**src/rtl/ps2_keystate.sv**
```systemverilog
// rtl/ps2_keystate.sv - PS/2 set-2 receiver and make/break decoder driving the key matrix state
module ps2_keystate #(
    parameter int TIMEOUT_CYCLES = 2500
) (
    input  logic        clk,
    input  logic        reset_n,
    input  logic        ps2_clk,
    input  logic        ps2_data,
    output logic [0:47] key_state,
    output logic        alpha_state,
    output logic [7:0]  scancode,
    output logic        scancode_valid,
    output logic        frame_err
);
    localparam int WD_W = $clog2(TIMEOUT_CYCLES + 1);
    localparam logic [WD_W-1:0] WD_LAST = WD_W'(TIMEOUT_CYCLES - 1);

    typedef enum logic [1:0] {RX_IDLE, RX_DATA, RX_PARITY, RX_STOP} rx_state_t;

    logic            clk_s1_q, clk_s2_q, clk_prev_q, dat_s1_q, dat_s2_q;
    rx_state_t       rx_state_q, rx_state_d;
    logic [2:0]      bit_cnt_q, bit_cnt_d;
    logic [7:0]      shift_q, shift_d;
    logic            par_q, par_d;
    logic [WD_W-1:0] wd_q, wd_d;
    logic [7:0]      scancode_q, scancode_d;
    logic            valid_q, valid_d;
    logic            err_q, err_d;
    logic            ext_q, ext_d, brk_q, brk_d;
    logic [2:0]      skip_q, skip_d;
    logic            caps_down_q, caps_down_d;
    logic            alpha_q, alpha_d;
    logic [5:0]      mod_q, mod_d;
    logic [0:47]     keys_q, keys_d;
    logic            fall;
    logic [6:0]      map_res;

    // Returns {mapped, index} for non-modifier keys; modifiers and caps are handled separately.
    function automatic logic [6:0] map_code(input logic ext, input logic [7:0] code);
        map_code = 7'd0;
        if (ext) begin
            if (code == 8'h5A) map_code = {1'b1, 6'd2};
        end else begin
            case (code)
                8'h55: map_code = {1'b1, 6'd0};   8'h29: map_code = {1'b1, 6'd1};
                8'h5A: map_code = {1'b1, 6'd2};
                8'h49: map_code = {1'b1, 6'd8};   8'h4B: map_code = {1'b1, 6'd9};
                8'h44: map_code = {1'b1, 6'd10};  8'h46: map_code = {1'b1, 6'd11};
                8'h1E: map_code = {1'b1, 6'd12};  8'h1B: map_code = {1'b1, 6'd13};
                8'h1D: map_code = {1'b1, 6'd14};  8'h22: map_code = {1'b1, 6'd15};
                8'h41: map_code = {1'b1, 6'd16};  8'h42: map_code = {1'b1, 6'd17};
                8'h43: map_code = {1'b1, 6'd18};  8'h3E: map_code = {1'b1, 6'd19};
                8'h26: map_code = {1'b1, 6'd20};  8'h23: map_code = {1'b1, 6'd21};
                8'h24: map_code = {1'b1, 6'd22};  8'h21: map_code = {1'b1, 6'd23};
                8'h3A: map_code = {1'b1, 6'd24};  8'h3B: map_code = {1'b1, 6'd25};
                8'h3C: map_code = {1'b1, 6'd26};  8'h3D: map_code = {1'b1, 6'd27};
                8'h25: map_code = {1'b1, 6'd28};  8'h2B: map_code = {1'b1, 6'd29};
                8'h2D: map_code = {1'b1, 6'd30};  8'h2A: map_code = {1'b1, 6'd31};
                8'h31: map_code = {1'b1, 6'd32};  8'h33: map_code = {1'b1, 6'd33};
                8'h35: map_code = {1'b1, 6'd34};  8'h36: map_code = {1'b1, 6'd35};
                8'h2E: map_code = {1'b1, 6'd36};  8'h34: map_code = {1'b1, 6'd37};
                8'h2C: map_code = {1'b1, 6'd38};  8'h32: map_code = {1'b1, 6'd39};
                8'h4A: map_code = {1'b1, 6'd40};  8'h4C: map_code = {1'b1, 6'd41};
                8'h4D: map_code = {1'b1, 6'd42};  8'h45: map_code = {1'b1, 6'd43};
                8'h16: map_code = {1'b1, 6'd44};  8'h1C: map_code = {1'b1, 6'd45};
                8'h15: map_code = {1'b1, 6'd46};  8'h1A: map_code = {1'b1, 6'd47};
                default: map_code = 7'd0;
            endcase
        end
    endfunction

    assign fall = clk_prev_q & ~clk_s2_q;

    always_comb begin
        rx_state_d = rx_state_q;
        bit_cnt_d  = bit_cnt_q;
        shift_d    = shift_q;
        par_d      = par_q;
        scancode_d = scancode_q;
        valid_d    = 1'b0;
        err_d      = 1'b0;
        if (rx_state_q == RX_IDLE || fall) wd_d = '0;
        else                               wd_d = wd_q + 1'b1;
        case (rx_state_q)
            RX_IDLE: if (fall && !dat_s2_q) begin
                rx_state_d = RX_DATA;
                bit_cnt_d  = 3'd0;
            end
            RX_DATA: if (fall) begin
                shift_d   = {dat_s2_q, shift_q[7:1]};
                bit_cnt_d = bit_cnt_q + 3'd1;
                if (bit_cnt_q == 3'd7) rx_state_d = RX_PARITY;
            end
            RX_PARITY: if (fall) begin
                par_d      = dat_s2_q;
                rx_state_d = RX_STOP;
            end
            RX_STOP: if (fall) begin
                rx_state_d = RX_IDLE;
                if (dat_s2_q && (^{shift_q, par_q})) begin
                    scancode_d = shift_q;
                    valid_d    = 1'b1;
                end else begin
                    err_d = 1'b1;
                end
            end
            default: rx_state_d = RX_IDLE;
        endcase
        // A stalled frame is abandoned; the falling-edge case above has priority.
        if (rx_state_q != RX_IDLE && !fall && wd_q == WD_LAST) begin
            rx_state_d = RX_IDLE;
            err_d      = 1'b1;
            wd_d       = '0;
        end
    end

    always_comb begin
        ext_d       = ext_q;
        brk_d       = brk_q;
        skip_d      = skip_q;
        caps_down_d = caps_down_q;
        alpha_d     = alpha_q;
        mod_d       = mod_q;
        keys_d      = keys_q;
        map_res     = map_code(ext_q, scancode_q);
        if (valid_q) begin
            if (skip_q != 3'd0) begin
                skip_d = skip_q - 3'd1;
            end else begin
                case (scancode_q)
                    8'hE0: ext_d = 1'b1;
                    8'hF0: brk_d = 1'b1;
                    8'hE1: skip_d = 3'd7;
                    8'hAA, 8'hFC, 8'hFF: begin
                        keys_d      = '0;
                        mod_d       = '0;
                        caps_down_d = 1'b0;
                        ext_d       = 1'b0;
                        brk_d       = 1'b0;
                    end
                    8'h00, 8'hEE, 8'hFA, 8'hFE: begin
                        ext_d = 1'b0;
                        brk_d = 1'b0;
                    end
                    default: begin
                        ext_d = 1'b0;
                        brk_d = 1'b0;
                        case ({ext_q, scancode_q})
                            9'h058: begin
                                if (brk_q) caps_down_d = 1'b0;
                                else if (!caps_down_q) begin
                                    alpha_d     = ~alpha_q;
                                    caps_down_d = 1'b1;
                                end
                            end
                            9'h011: mod_d[0] = ~brk_q;
                            9'h111: mod_d[1] = ~brk_q;
                            9'h012: mod_d[2] = ~brk_q;
                            9'h059: mod_d[3] = ~brk_q;
                            9'h014: mod_d[4] = ~brk_q;
                            9'h114: mod_d[5] = ~brk_q;
                            default: if (map_res[6]) keys_d[map_res[5:0]] = ~brk_q;
                        endcase
                    end
                endcase
            end
        end
        keys_d[3] = 1'b0;
        keys_d[4] = mod_d[0] | mod_d[1];
        keys_d[5] = mod_d[2] | mod_d[3];
        keys_d[6] = mod_d[4] | mod_d[5];
        keys_d[7] = 1'b0;
    end

    always_ff @(posedge clk or negedge reset_n) begin
        if (!reset_n) begin
            clk_s1_q    <= 1'b1;
            clk_s2_q    <= 1'b1;
            clk_prev_q  <= 1'b1;
            dat_s1_q    <= 1'b1;
            dat_s2_q    <= 1'b1;
            rx_state_q  <= RX_IDLE;
            bit_cnt_q   <= '0;
            shift_q     <= '0;
            par_q       <= 1'b0;
            wd_q        <= '0;
            scancode_q  <= '0;
            valid_q     <= 1'b0;
            err_q       <= 1'b0;
            ext_q       <= 1'b0;
            brk_q       <= 1'b0;
            skip_q      <= '0;
            caps_down_q <= 1'b0;
            alpha_q     <= 1'b1;
            mod_q       <= '0;
            keys_q      <= '0;
        end else begin
            clk_s1_q    <= ps2_clk;
            clk_s2_q    <= clk_s1_q;
            clk_prev_q  <= clk_s2_q;
            dat_s1_q    <= ps2_data;
            dat_s2_q    <= dat_s1_q;
            rx_state_q  <= rx_state_d;
            bit_cnt_q   <= bit_cnt_d;
            shift_q     <= shift_d;
            par_q       <= par_d;
            wd_q        <= wd_d;
            scancode_q  <= scancode_d;
            valid_q     <= valid_d;
            err_q       <= err_d;
            ext_q       <= ext_d;
            brk_q       <= brk_d;
            skip_q      <= skip_d;
            caps_down_q <= caps_down_d;
            alpha_q     <= alpha_d;
            mod_q       <= mod_d;
            keys_q      <= keys_d;
        end
    end

    assign key_state      = keys_q;
    assign alpha_state    = alpha_q;
    assign scancode       = scancode_q;
    assign scancode_valid = valid_q;
    assign frame_err      = err_q;
endmodule

```
**config.mk**
```make
export PLATFORM = asap7
export DESIGN_NAME = ps2_keystate
export DESIGN_NICKNAME = d
export VERILOG_FILES = /design/src/rtl/ps2_keystate.sv
export SDC_FILE = /design/constraint.sdc
export NUM_CORES = 1
export LEC_CHECK = 0
export ABC_AREA = 1
export BUFFER_PORTS_ARGS = -buffer_cell BUFx2_ASAP7_75t_R
export CAP_MARGIN = 20
export CORE_MARGIN = 1
export CORE_UTILIZATION = 55
export CORNER = TC
export CTS_CLUSTER_SIZE = 28
export DETAILED_ROUTE_END_ITERATION = 8
export PLACE_DENSITY = 0.8
export SYNTH_ARGS = -nofsm -noshare
export SYNTH_HDL_FRONTEND = slang
export SYNTH_SLANG_ARGS = --single-unit
```
**constraint.sdc**
```tcl
# times in ps, capacitances in fF
create_clock -name clk -period 400 [get_ports clk]
set_input_delay 40 -clock clk [delete_from_list [all_inputs] [get_ports clk]]
set_output_delay 40 -clock clk [all_outputs]
set_load 3 [all_outputs]
```
# After elaboration in Yosys (flattened, before gate mapping)
# Memory sizes are Yosys's and may differ from the RTL's.
# Index checks and enable logic that the tools add are counted.
[classes] n_addsub=3 muxes=44 n_reduce_logical=34 eq_ne=30 bitwise_logic=14 magnitude_cmp=2
[ops] cell="$mux W48" n=2
[ops] cell="$pmux W48 S2" n=1
[ops] cell="$eq A8 B8 Y1 const B" n=9
[ops] cell="$bwmux W48" n=1
[ops] cell="$eq A9 B5 Y1 const B" n=3
[ops] cell="$mux W12" n=2
[ops] cell="$mux W7" n=3
[ops] cell="$eq A9 B7 Y1 const B" n=2
[ops] cell="$eq A9 B9 Y1 const B" n=2
[ops] cell="$mux W1" n=16
[ops] cell="$reduce_or A7 Y1" n=2
[ops] cell="$add A12 B1 Y12 const B" n=1
[ops] cell="$eq A12 B12 Y1 const B" n=1
[ops] cell="$mux W2" n=6
[ops] cell="$mux W3" n=4
[ops] cell="$mux W6" n=2
[ops] cell="$ne A3 B3 Y1 const B" n=4
[ops] cell="$pmux W6 S2" n=1
[ops] cell="$reduce_and A3 Y1" n=4
[ops] cell="$reduce_and A5 Y1" n=2
[ops] cell="$reduce_bool A2 Y1" n=5
[ops] cell="$reduce_or A10 Y1" n=1
[ops] cell="$not A1 Y1" n=9
[ops] cell="$reduce_xor A9 Y1" n=1
[ops] cell="29 further kinds" n=43
[totals] in_bits=4 word_cells=149 register_bits=100 memories=1 out_inout_bits=59 mem_bits_ro=896
[mem_list] name="(name not given)" words=128 width=7 read_ports=1 rd_ports_with_merged_regs=0 wr=0 line="44" text="case (code)"

# Depth between registers and ports, before layout
# Gate-level depths: netlist of run 1.
[depth] ltp_word=12 depth_mapped=16 mapped_depth_nobuf=14

# Worst setup path after synthesis of run 1
# No wires, ideal clock.
[synth_timing] path_kind="register to register" from="reg scancode_q[1], in the netlist scancode[1]" to="reg keys_q, in the netlist key_state[17]" arrival_time_ps=395.6 setup_ps=26.9 path_slack_ps=-22.6 required_ps=373.1 path_stages_with_launch=17 n_path_buf=2 period_less_slack_ps=422.6 cell_sequence="DFFASRHQNx1 -> BUFx4f -> NOR2x1 -> NAND2x1 -> NAND2x1 -> INVx1 -> AO21x1 -> NAND2x1 -> INVx1 -> OAI21x1 -> INVx1 -> NOR2x1 -> BUFx4f -> NAND3x1 -> INVx1 -> NAND2x1 -> OAI21x1"
[synth_via] elab_chain_cells=12 word_cells_on_any_way=39 cone_classes="order compare (2); eq/ne (18); mux (9); bitwise (2); reduce/logical (7); memory (1)"
[synth_rtl] element="from (decl)" line="26" text="logic [7:0] scancode_q, scancode_d;"
[synth_rtl] element="from (signal assigned)" line="208" text="scancode_q <= scancode_d;"
[synth_rtl] element="$mem_v2 Z128 W7 / $eq A8 B7 Y1 (equally long branches)"
[synth_rtl] element="$mux W7, on equally long branches" line="44, 42"
[synth_rtl] element="$mux W7" line="41" text="if (ext) begin"
[synth_rtl] element="$not A6 Y7" line="162" text="default: if (map_res[6]) keys_d[map_res[5:0]] = ~brk_q;"
[synth_rtl] element="$ge A7 B7 Y1 (implied by the code) / $lt A7 B1 Y1 (equally long branches)" line="162"
[synth_rtl] element="$logic_and A1 B1 Y1 (implied by the code)" line="162"
[synth_rtl] element="$mux W1 (implied by the code)" line="162"
[synth_rtl] element="$demux W1 S6" line="162"
[synth_rtl] element="$bwmux W48" line="162"
[synth_rtl] element="$mux W48" line="162"
[synth_rtl] element="$mux W48" line="148" text="case ({ext_q, scancode_q})"
[synth_rtl] element="$pmux W48 S2" line="130" text="case (scancode_q)"
[synth_rtl] element="to (signal assigned)" line="217" text="keys_q <= keys_d;"
[synth_rtl] element="to (decl)" line="34" text="logic [0:47] keys_q, keys_d;"
# Parallel ways exist; a longest one is shown, timed or not. The select of a mux whose other input is x is not followed.
# A chain may end at the register's enable or synchronous reset.

# Worst setup path in the final report of run 1
[layout_timing] from="reg scancode_q[2], in the netlist scancode[2]" to="reg keys_q, in the netlist key_state[40]"
# The elaborated chain is that of the path after synthesis.

==> results.json, run 1 <==
{
  "p_comb_share_pct": 37.2,
  "fmax_ghz": 2.48,
  "clock_latency_ps": 67,
  "slew_headroom_pct": 51.0,
  "nFillCells": 923,
  "cts_tree": "built",
  "drt_first_pass_iters": 4,
  "cts_sinks": 100,
  "synth_comb_area_leader": "simple AND/OR/NAND/NOR gates",
  "peakVddDrop_mv": 2.60,
  "setup_viol": 6,
  "stdcell_count": 1171,
  "grt_pass1_wl_um": 3200,
  "required_ps": 447,
  "fin_crit_sh_pct": 101,
  "io_buffer_count": 60,
  "internal-power_mw": 0.398,
  "cp_max_fo": 5,
  "setup_tns_ps": -9.77,
  "worstSetupStartpoint": "scancode[2]",
  "synth_warnings": 1,
  "wl_per_cell_um": 1.75,
  "drive_gt1_share_pct": 24.5,
  "fin_util_pct": 69.1,
  "finalInstanceArea_um2": 127,
  "rows": 50,
  "htreeDepth": 3,
  "path_cells": "BUFx2, NAND2x2, AOI21x1, INVx1, AOI21x1, OAI21x1, NAND3x2, OAI21x1, BUFx6f, BUFx6f, BUFx16f, BUFx3, AOI21x1, OAI21x1",
  "fp.dieW_um": 15.7,
  "via_per_inst": 6.40,
  "core_um2": 184,
  "clkTransAtPathRegs_ps": 31,
  "leakage_nw": 119,
  "tightest_slew_ps": 157,
  "hold_viol": 0,
  "hpwlAfterDp_um": 1470,
  "finalNetCount": 1071,
  "p_sw_mw": 0.276,
  "cap_violations": 0,
  "slowest_stage": "DFFASRHQNx1",
  "netlist_area_um2": 103,
  "synth_seq_area_share_pct": 36.9,
  "initial_core_util_pct": 55.9,
  "final_antenna_net_count": 0,
  "critPathMaxStageDelay_ps": 84,
  "grt-ovfl-total": 0,
  "synthSimpleGateAreaFrac_pct": 29.4,
  "dieHeight_um": 15.7,
  "cts_made_buffers": 9,
  "dieArea_um2": 245,
  "hold_class": "in -> async",
  "grt_pass1_vias": 6778,
  "power_density_mw_per_mm2": 5310,
  "grt_max_degree": 42,
  "synth_cells": 817,
  "drv_slew": 0,
  "routed_wl_um": 2050,
  "fin_ws_ps": -3.37,
  "crit_buf_inv": 6,
  "grt_use_total_pct": 9.83,
  "critPathTopFamily": "buffers and inverters",
  "syn_area_per_cell_um2": 0.126,
  "rsz0062_at_grt": "yes",
  "arrival_ps": 451,
  "timing.rr.start": "scancode[2]",
  "root_buffer": "BUFx4",
  "drt_iter0_drc": 140,
  "clock_skew_ps": 5.25,
  "power.share.clock_pct": 26.5,
  "yosys.area_share.adder_pct": 0,
  "io_pins": 63,
  "endpoint_kind": "flip-flop",
  "p_seq_share_pct": 36.2,
  "setup.worst_path.start_class": "flip-flop",
  "synth_xor_area_share_pct": 2.19,
  "switching_share_pct": 40.9,
  "diodes": 0,
  "period_needed_ps": 403,
  "yosys_register_bits": 100,
  "cts_buffer_depth": 2,
  "synth_cell_types": 33,
  "violations": "setup timing",
  "place_area_um2": 118,
  "areaGrowthSynthToFinish_pct": 23.6,
  "num_vias": 7492,
  "synth-compound-area-share_pct": 20.6,
  "outcome": "finished, violations left",
  "drc": 0,
  "gp_congestion": 0.580,
  "crit_type": "reg -> reg",
  "dp.cells": 1100
}
[worst paths after layout]
path                                      end  slack, ps  cells past startpoint
worst min register to register       dat_s2_q         47                      1
worst min-delay path            key_state[18]          3                      2
min in group clk                     dat_s1_q          5                      3
worst max-delay path            key_state[40]         -3                     14
max in group asynchronous       key_state[45]        294                      3
worst max register to register  key_state[40]         -3                     14
[cells in the final DEF, fill, tap and decap left out, drive strengths merged]
master     netlist  final
AND2            18     18
AND3            34     34
AND4             6      6
AND5             1      1
AO21            37     37
AO22             3      3
AO32             1      1
AOI21           60     60
AOI211           2      2
AOI22            4      4
BUF             34    184
CKINVDC          0      1
DFFASRHQN      100    100
INV            185    187
NAND2           96     96
NAND3           51     51
NOR2            75     76
NOR3             5      5
OA21            15     15
OA211            1      1
OAI21           67     67
OR3              4      4
OR4              1      1
OR5              1      1
TIEHI            1    100
TIELO            1      2
XNOR2            4      4
XOR2            10     10
[sequential cells by signal, summed over array words and instances, names as in the netlist]
| signal | count |
|---|---|
| scancode_valid | 1 |
| clk_s1_q | 1 |
| key_state | 46 |
| skip_q | 3 |
| brk_q | 1 |
| dat_s2_q | 1 |
| clk_prev_q | 1 |
| par_q | 1 |
| caps_down_q | 1 |
| wd_q | 12 |
| alpha_state | 1 |
| dat_s1_q | 1 |
| mod_q | 6 |
| rx_state_q | 2 |
| bit_cnt_q | 3 |
| scancode | 8 |
| shift_q | 8 |
| clk_s2_q | 1 |
| frame_err | 1 |
| ext_q | 1 |
[timing repair]
item,in CTS,in global routing
hold buffers,5,1
gates resized for setup,2,25
hold endpoints to repair,34,1
setup endpoints to repair,34,43
cloned,1,6
setup buffers,3,40
pin swaps,1,15
[cells by family (layout without fill, tap and decap cells)]
| kind of cell | after synthesis | after routing |
|---|---|---|
| and+or+nand+nor | 292 | 293 |
| buffers and inverters | 219 | 372 |
| AOI/OAI and AO/OA | 190 | 190 |
| DFF | 100 | 100 |
| xor gates and xnor gates | 14 | 14 |
| other | 2 | 102 |
[layout make-up]
cell class / instances / area, µm² / share of cell area [%]
sequential: 100 / 37.9 / 29.9
clock inverter: 3 / 0.539 / 0.425
multi-input combinational: 497 / 54.5 / 42.9
tie: 102 / 4.46 / 3.52
tap: 100 / 2.92 / 2.30
inverter: 185 / 8.25 / 6.50
timing repair buffer: 172 / 16.9 / 13.3
clock buffer: 12 / 1.50 / 1.18
[routing by layer]
metal / share of wire [%] / vias to the layer above / global-route usage, % / wire [µm]
M5: 2.1 / 0 / 2.08 / 44
M1: - / 2944 / - / -
M3: 55 / 410 / 21.6 / 1130
M7: 0 / - / 0 / 0
M4: 9.2 / 53 / 2.03 / 188
M2: 34 / 4085 / 21.8 / 692
M6: 0 / 0 / 0 / 0
[through the flow]
step	hold WS (ps)	setup slack (ps)	total power [mW]
6_report	2.99	-3.37	0.674
2_1_floorplan	13.3	-11.6	0.448
4_1_cts	1.08	1.83	0.671
3_5_place_dp	45.6	-18.6	0.494
5_1_grt	-0.0210	-15.1	0.700
3_3_place_gp	45.5	-10.2	0.490
[synth_stat cells]
cell type | n | area [µm²]
NOR2x1 | 68 | 5.95
OR3x1 | 4 | 0.350
OR5x1 | 1 | 0.117
TIELOx1 | 1 | 0.0437
AO21x1 | 37 | 3.24
AO32x1 | 1 | 0.117
BUFx2 | 21 | 1.53
INVx1 | 178 | 7.79
AND2x2 | 18 | 1.57
AND5x1 | 1 | 0.117
OR4x1 | 1 | 0.102
NOR2x2 | 7 | 1.02
BUFx6f | 1 | 0.146
XNOR2x2 | 4 | 0.642
OAI21x1 | 67 | 7.81
INVx2 | 6 | 0.350
AO22x1 | 3 | 0.394
INVx3 | 1 | 0.0729
AOI21x1 | 60 | 7.00
AOI211x1 | 2 | 0.350
DFFASRHQNx1 | 100 | 37.9
AND4x1 | 6 | 0.612
OA211x2 | 1 | 0.117
NAND2x1 | 96 | 8.40
OA21x2 | 15 | 1.53
XOR2x2 | 10 | 1.60
NOR3x1 | 5 | 0.802
BUFx3 | 7 | 0.612
TIEHIx1 | 1 | 0.0437
AOI22x1 | 4 | 0.583
NAND3x1 | 51 | 8.18
AND3x1 | 34 | 2.97
BUFx4f | 5 | 0.583
[power groups by stage]
| stage | registers [mW] | logic, mW | clock network (mW) |
|---|---|---|---|
| floorplan | 0.245 | 0.203 | 0 |
| global placement | 0.250 | 0.241 | 0 |
| detailed placement | 0.250 | 0.243 | 0 |
| CTS | 0.244 | 0.246 | 0.180 |
| global route | 0.246 | 0.264 | 0.191 |
| finish | 0.244 | 0.251 | 0.179 |
No activity file was read; power rests on OpenSTA's default activity.
==> inputs of run 2 (changes only) <==
==> constraint.sdc (replaced) <==
# times in ps, capacitances in fF
create_clock -name clk -period 340 [get_ports clk]
set_input_delay 34 -clock clk [delete_from_list [all_inputs] [get_ports clk]]
set_output_delay 34 -clock clk [all_outputs]
set_load 3 [all_outputs]
==> run 2 against run 1 <==
Against the previous run: the flow still finishes with violations (setup timing); non-clock buffer count rose by 20; wire length shrank 3.3%; total power increased by 22%; via count down 0.77%; global-route usage grew 0.29 points; first-iteration DRC count is 1.4% lower; die area did not move; sequential power grew 17%; critical path depth did not move; hold slack better by 6.9 ps; setup slack got worse by 35 ps.
==> results.json, run 2 (synthesis gave the netlist of run 1 again) <==
{
  "clock_latency_ps": 68,
  "final_antenna_net_count": 0,
  "outcome": "finished, violations left",
  "core_um2": 184,
  "finalNetCount": 1091,
  "crit_end": "key_state[34]",
  "drc": 0,
  "required_ps": 388,
  "diodes": 0,
  "mostFrequentLayoutCells": "INVx1 (173), DFFASRHQNx1 (100), TIEHIx1 (100)",
  "drive_gt1_share_pct": 25.9,
  "leakage_nw": 121,
  "root_buffer": "BUFx4",
  "final_common_cell": "INVx1",
  "grt_max_degree": 37,
  "gp_congestion": 0.572,
  "io_buffer_count": 60,
  "num_vias": 7434,
  "fin_crit_sh_pct": 111,
  "rsz0062_at_grt": "yes",
  "rr_endpoint": "key_state[34]",
  "routed_wl_um": 1980,
  "hold_viol": 0,
  "reg2regPathDepth": 14,
  "setup_viol": 53,
  "stdcell_count": 1192,
  "largest_register_ffs": 46,
  "cts_buffer_depth": 2,
  "endpoint_kind": "flip-flop",
  "setup.worst_path.start_class": "flip-flop",
  "initial_core_util_pct": 55.9,
  "seqCellArea_um2": 37.9,
  "grt_pass1_wl_um": 3260,
  "peakVddDrop_mv": 3.45,
  "cts_made_buffers": 9,
  "violations": "setup timing",
  "dp.cells": 1156,
  "hold_ws_ps": 9.86,
  "via_per_inst": 6.24,
  "fp.dieW_um": 15.7,
  "cts_tree": "built",
  "fin_util_pct": 70.0,
  "nFillCells": 932,
  "grt_pass1_vias": 7085,
  "io_pins": 63,
  "timing.rr.start": "scancode[2]",
  "place_area_um2": 124,
  "dieArea_um2": 245,
  "grt_use_total_pct": 10.1,
  "htreeDepth": 3,
  "power_density_mw_per_mm2": 6390,
  "clkTransAtPathRegs_ps": 31,
  "dieHeight_um": 15.7,
  "fmax_ghz": 2.64,
  "fin_ws_ps": -38.6,
  "hpwlAfterDp_um": 1540,
  "areaGrowthSynthToFinish_pct": 25.2,
  "worstSetupStartpoint": "scancode[2]",
  "crit_type": "reg -> reg",
  "drt_first_pass_iters": 4,
  "tightest_slew_ps": 147,
  "drv_slew": 0,
  "hold_class": "in -> async",
  "multi_input_area_um2": 54.4,
  "cp_max_fo": 12,
  "drt_iter0_drc": 138,
  "rows": 50,
  "period_needed_ps": 379,
  "clock_skew_ps": 5.74,
  "arrival_ps": 427,
  "wl_per_cell_um": 1.66,
  "cts_sinks": 100,
  "slew_headroom_pct": 53.9,
  "grt-ovfl-total": 0,
  "finalInstanceArea_um2": 129,
  "r2r_slack_ps": -39,
  "cap_violations": 0,
  "setup_tns_ps": -1690
}
[run 2: what timing repair did]
item	in CTS	in global routing
hold endpoints to repair	35	0
pin swaps	6	0
setup buffers	4	5
cloned	2	0
hold buffers	9	0
setup endpoints to repair	53	53
gates resized for setup	16	7
[run 2: layer usage]
layer  wire (µm)  up-vias  global-route usage, %
M5            35        0                   2.03
M6             0        0                      0
M3          1110      369                   23.1
M7             0        -                      0
M2           682     4038                   21.6
M1             -     2986                      -
M4           160       41                   1.98
[run 2: worst max-delay path, stage by stage (launching register included)]
cell and delay, ps:
DFFASRHQNx1 72, BUFx6f 30, BUFx4f 30, OAI21x1 30, NOR2x1 23, NAND2x1 17, NAND2x1 11, OAI21x1 14
AOI21x1 25, NOR2x2 15, BUFx6f 27, NAND3x1 18, INVx1 14, NAND2x1 13, OAI21x1 10
[run 2: power by group]
part	internal (mW)	total, mW	leakage (nW)	switching, mW
Combinational	0.142	0.319	104	0.177
Clock	0.0910	0.217	2.48	0.126
Sequential	0.256	0.285	14.5	0.0293
[run 2: cell type report]
type	count	share of cell area, %
clock buffer	12	1.17
clock inverter	4	0.681
inverter	185	6.47
multi-input combinational	497	42.3
sequential	100	29.5
tap	100	2.27
tie	102	3.47
timing repair buffer	192	14.1
[run 2: worst min path at each step]
| stage | to | slack [ps] | cells after the start |
|---|---|---|---|
| 2_1_floorplan | alpha_state | 7 | 0 |
| 3_3_place_gp | clk_s1_q | 40 | 1 |
| 3_5_place_dp | clk_s1_q | 40 | 1 |
| 4_1_cts | key_state[47] | 9 | 3 |
| 5_1_grt | clk_s1_q | 7 | 4 |
| 6_report | key_state[47] | 10 | 3 |
[run 2: metrics by stage]
step | setup slack [ps] | power (mW)
2_1_floorplan | -71.6 | 0.528
3_5_place_dp | -53.7 | 0.606
4_1_cts | -37.8 | 0.822
6_report | -38.6 | 0.821
3_3_place_gp | -47.4 | 0.602
5_1_grt | -51.5 | 0.851
==> inputs of run 3 (changes only) <==
--- a/config.mk
+++ b/config.mk
@@ -14,6 +14,7 @@
 export CTS_CLUSTER_SIZE = 28
 export DETAILED_ROUTE_END_ITERATION = 8
 export PLACE_DENSITY = 0.8
+export RECOVER_POWER = 100
 export SYNTH_ARGS = -nofsm -noshare
 export SYNTH_HDL_FRONTEND = slang
 export SYNTH_SLANG_ARGS = --single-unit
==> run 3 against run 2 <==
Against the previous run: the flow still finishes with violations (setup timing); critical path type unchanged; clock skew decreased by 0.16 ps; global-route usage unchanged; cell count unchanged; hold slack improved by 2.3 ps; clock power about the same; die area unchanged.
==> results.json, run 3 (synthesis gave the netlist of run 1 again) <==
{
  "period_needed_ps": 379,
  "worstSetupStartpoint": "scancode[2]",
  "nFillCells": 937,
  "cts_tree": "built",
  "tightest_slew_ps": 196,
  "reg2regPathDepth": 13,
  "wl_per_cell_um": 1.66,
  "clock_skew_ps": 5.58,
  "grt-ovfl-total": 0,
  "multi_input_area_um2": 54.4,
  "initial_core_util_pct": 55.9,
  "final_antenna_net_count": 0,
  "grt_pass1_wl_um": 3260,
  "root_buffer": "BUFx4",
  "dieHeight_um": 15.7,
  "hold_viol": 0,
  "final_common_cell": "INVx1",
  "core_um2": 184,
  "fin_crit_sh_pct": 112,
  "drt_first_pass_iters": 4,
  "htreeDepth": 3,
  "cts_sinks": 100,
  "via_per_inst": 6.26,
  "cts_buffer_depth": 2,
  "cap_violations": 0,
  "rows": 50,
  "grt_use_total_pct": 10.1,
  "grt_pass1_vias": 7085,
  "grt_max_degree": 37,
  "num_vias": 7465,
  "cp_max_fo": 11,
  "io_buffer_count": 60,
  "routed_wl_um": 1980,
  "mostFrequentLayoutCells": "INVx1 (173), DFFASRHQNx1 (100), TIEHIx1 (100)",
  "hold_start": "ps2_clk",
  "crit_type": "reg -> reg",
  "pre_cts_slack_ps": -53.7,
  "drv_slew": 0,
  "hold_class": "in -> reg",
  "clock_latency_ps": 68,
  "setup.worst_path.start_class": "flip-flop",
  "diodes": 0,
  "clkTransAtPathRegs_ps": 31,
  "drc": 0,
  "drt_iter0_drc": 144,
  "rsz0062_at_grt": "yes",
  "cts_made_buffers": 9,
  "seqCellArea_um2": 37.9,
  "areaGrowthSynthToFinish_pct": 25.0,
  "drive_gt1_share_pct": 25.9,
  "largest_register_ffs": 46,
  "endpoint_kind": "flip-flop",
  "dieArea_um2": 245,
  "io_pins": 63,
  "timing.rr.start": "scancode[2]",
  "fmax_ghz": 2.64,
  "hpwlAfterDp_um": 1540,
  "peakVddDrop_mv": 3.44,
  "power_density_mw_per_mm2": 6390,
  "outcome": "finished, violations left",
  "arrival_ps": 427,
  "whs_path_depth": 4,
  "fin_ws_ps": -39.2,
  "leakage_nw": 120,
  "required_ps": 388,
  "violations": "setup timing",
  "fin_util_pct": 69.8,
  "finalNetCount": 1091,
  "setup_viol": 53,
  "gp_congestion": 0.572,
  "fp.dieW_um": 15.7,
  "slew_headroom_pct": 38.8
}
==> run 3: cell types whose count changed in the layout (fill, tap and decap cells not counted) <==
cell    delta
BUFx2     +10
BUFx3      -8
BUFx6f     -2
==> run 3: metal layers <==
layer  up-vias  routed length [µm]  global-route usage, %  share of wire (%)
M1        2986                   -                      -                  -
M2        4069                 685                   21.6                 35
M3         369                1110                   23.1                 56
M4          41                 154                   1.98                7.8
M5           0                  35                   2.03                1.8
M6           0                   0                      0                  0
M7           -                   0                      0                  0
==> run 3: repair_timing <==
| action | CTS | global route |
|---|---|---|
| setup buffers | 4 | 5 |
| gates resized for setup | 16 | 7 |
| pin swaps | 6 | 0 |
| cloned | 2 | 0 |
| hold buffers | 9 | 0 |
| setup endpoints to repair | 53 | 53 |
| hold endpoints to repair | 35 | 0 |
==> run 3: area by class of cell <==
class                      count  area share (%)
multi-input combinational    497            42.4
tap                          100            2.27
sequential                   100            29.6
timing repair buffer         192            14.0
inverter                     185            6.48
tie                          102            3.48
clock inverter                 4           0.682
clock buffer                  12            1.17
==> run 3: path summary, 6_finish.rpt <==
kind	endpoint	slack [ps]
setup / recovery	key_state[34]	-39
hold / removal	clk_s1_q	12
setup reg to reg	key_state[34]	-39
hold reg to reg	dat_s2_q	46
max in group asynchronous	skip_q[2]	188
min in group asynchronous	key_state[47]	25
==> run 3: per-stage QoR <==
stage          instance area, µm²  TNS, ps  cells  hold slack [ps]  power, mW
2_1_floorplan                 108    -2928    917             7.33      0.528
3_3_place_gp                  124    -1877   1156             39.5      0.602
3_5_place_dp                  124    -2140   1156             39.6      0.606
4_1_cts                       128    -1634   1187             8.99      0.822
5_1_grt                       128    -2362   1192             6.88      0.849
6_report                      128    -1657   1192             12.2      0.819
==> run 3: worst max-delay path, stage by stage (launching register included) <==
cell         delay [ps]
DFFASRHQNx1          72
BUFx6f               30
XOR2x2               42
NOR2x1               14
NOR2x1               15
INVx1                12
NAND3x1              19
OAI21x1              21
NAND3x2              23
OAI21x1              26
NOR2x2               25
BUFx6f               28
NAND2x1              15
OAI21x1              10
==> run 3: power by group <==
group	switching [mW]	total (mW)	internal [mW]	leakage [nW]
clock network	0.126	0.217	0.0910	2.48
logic	0.177	0.317	0.140	103
registers	0.0291	0.285	0.256	14.5
total	0.332	0.819	0.487	120
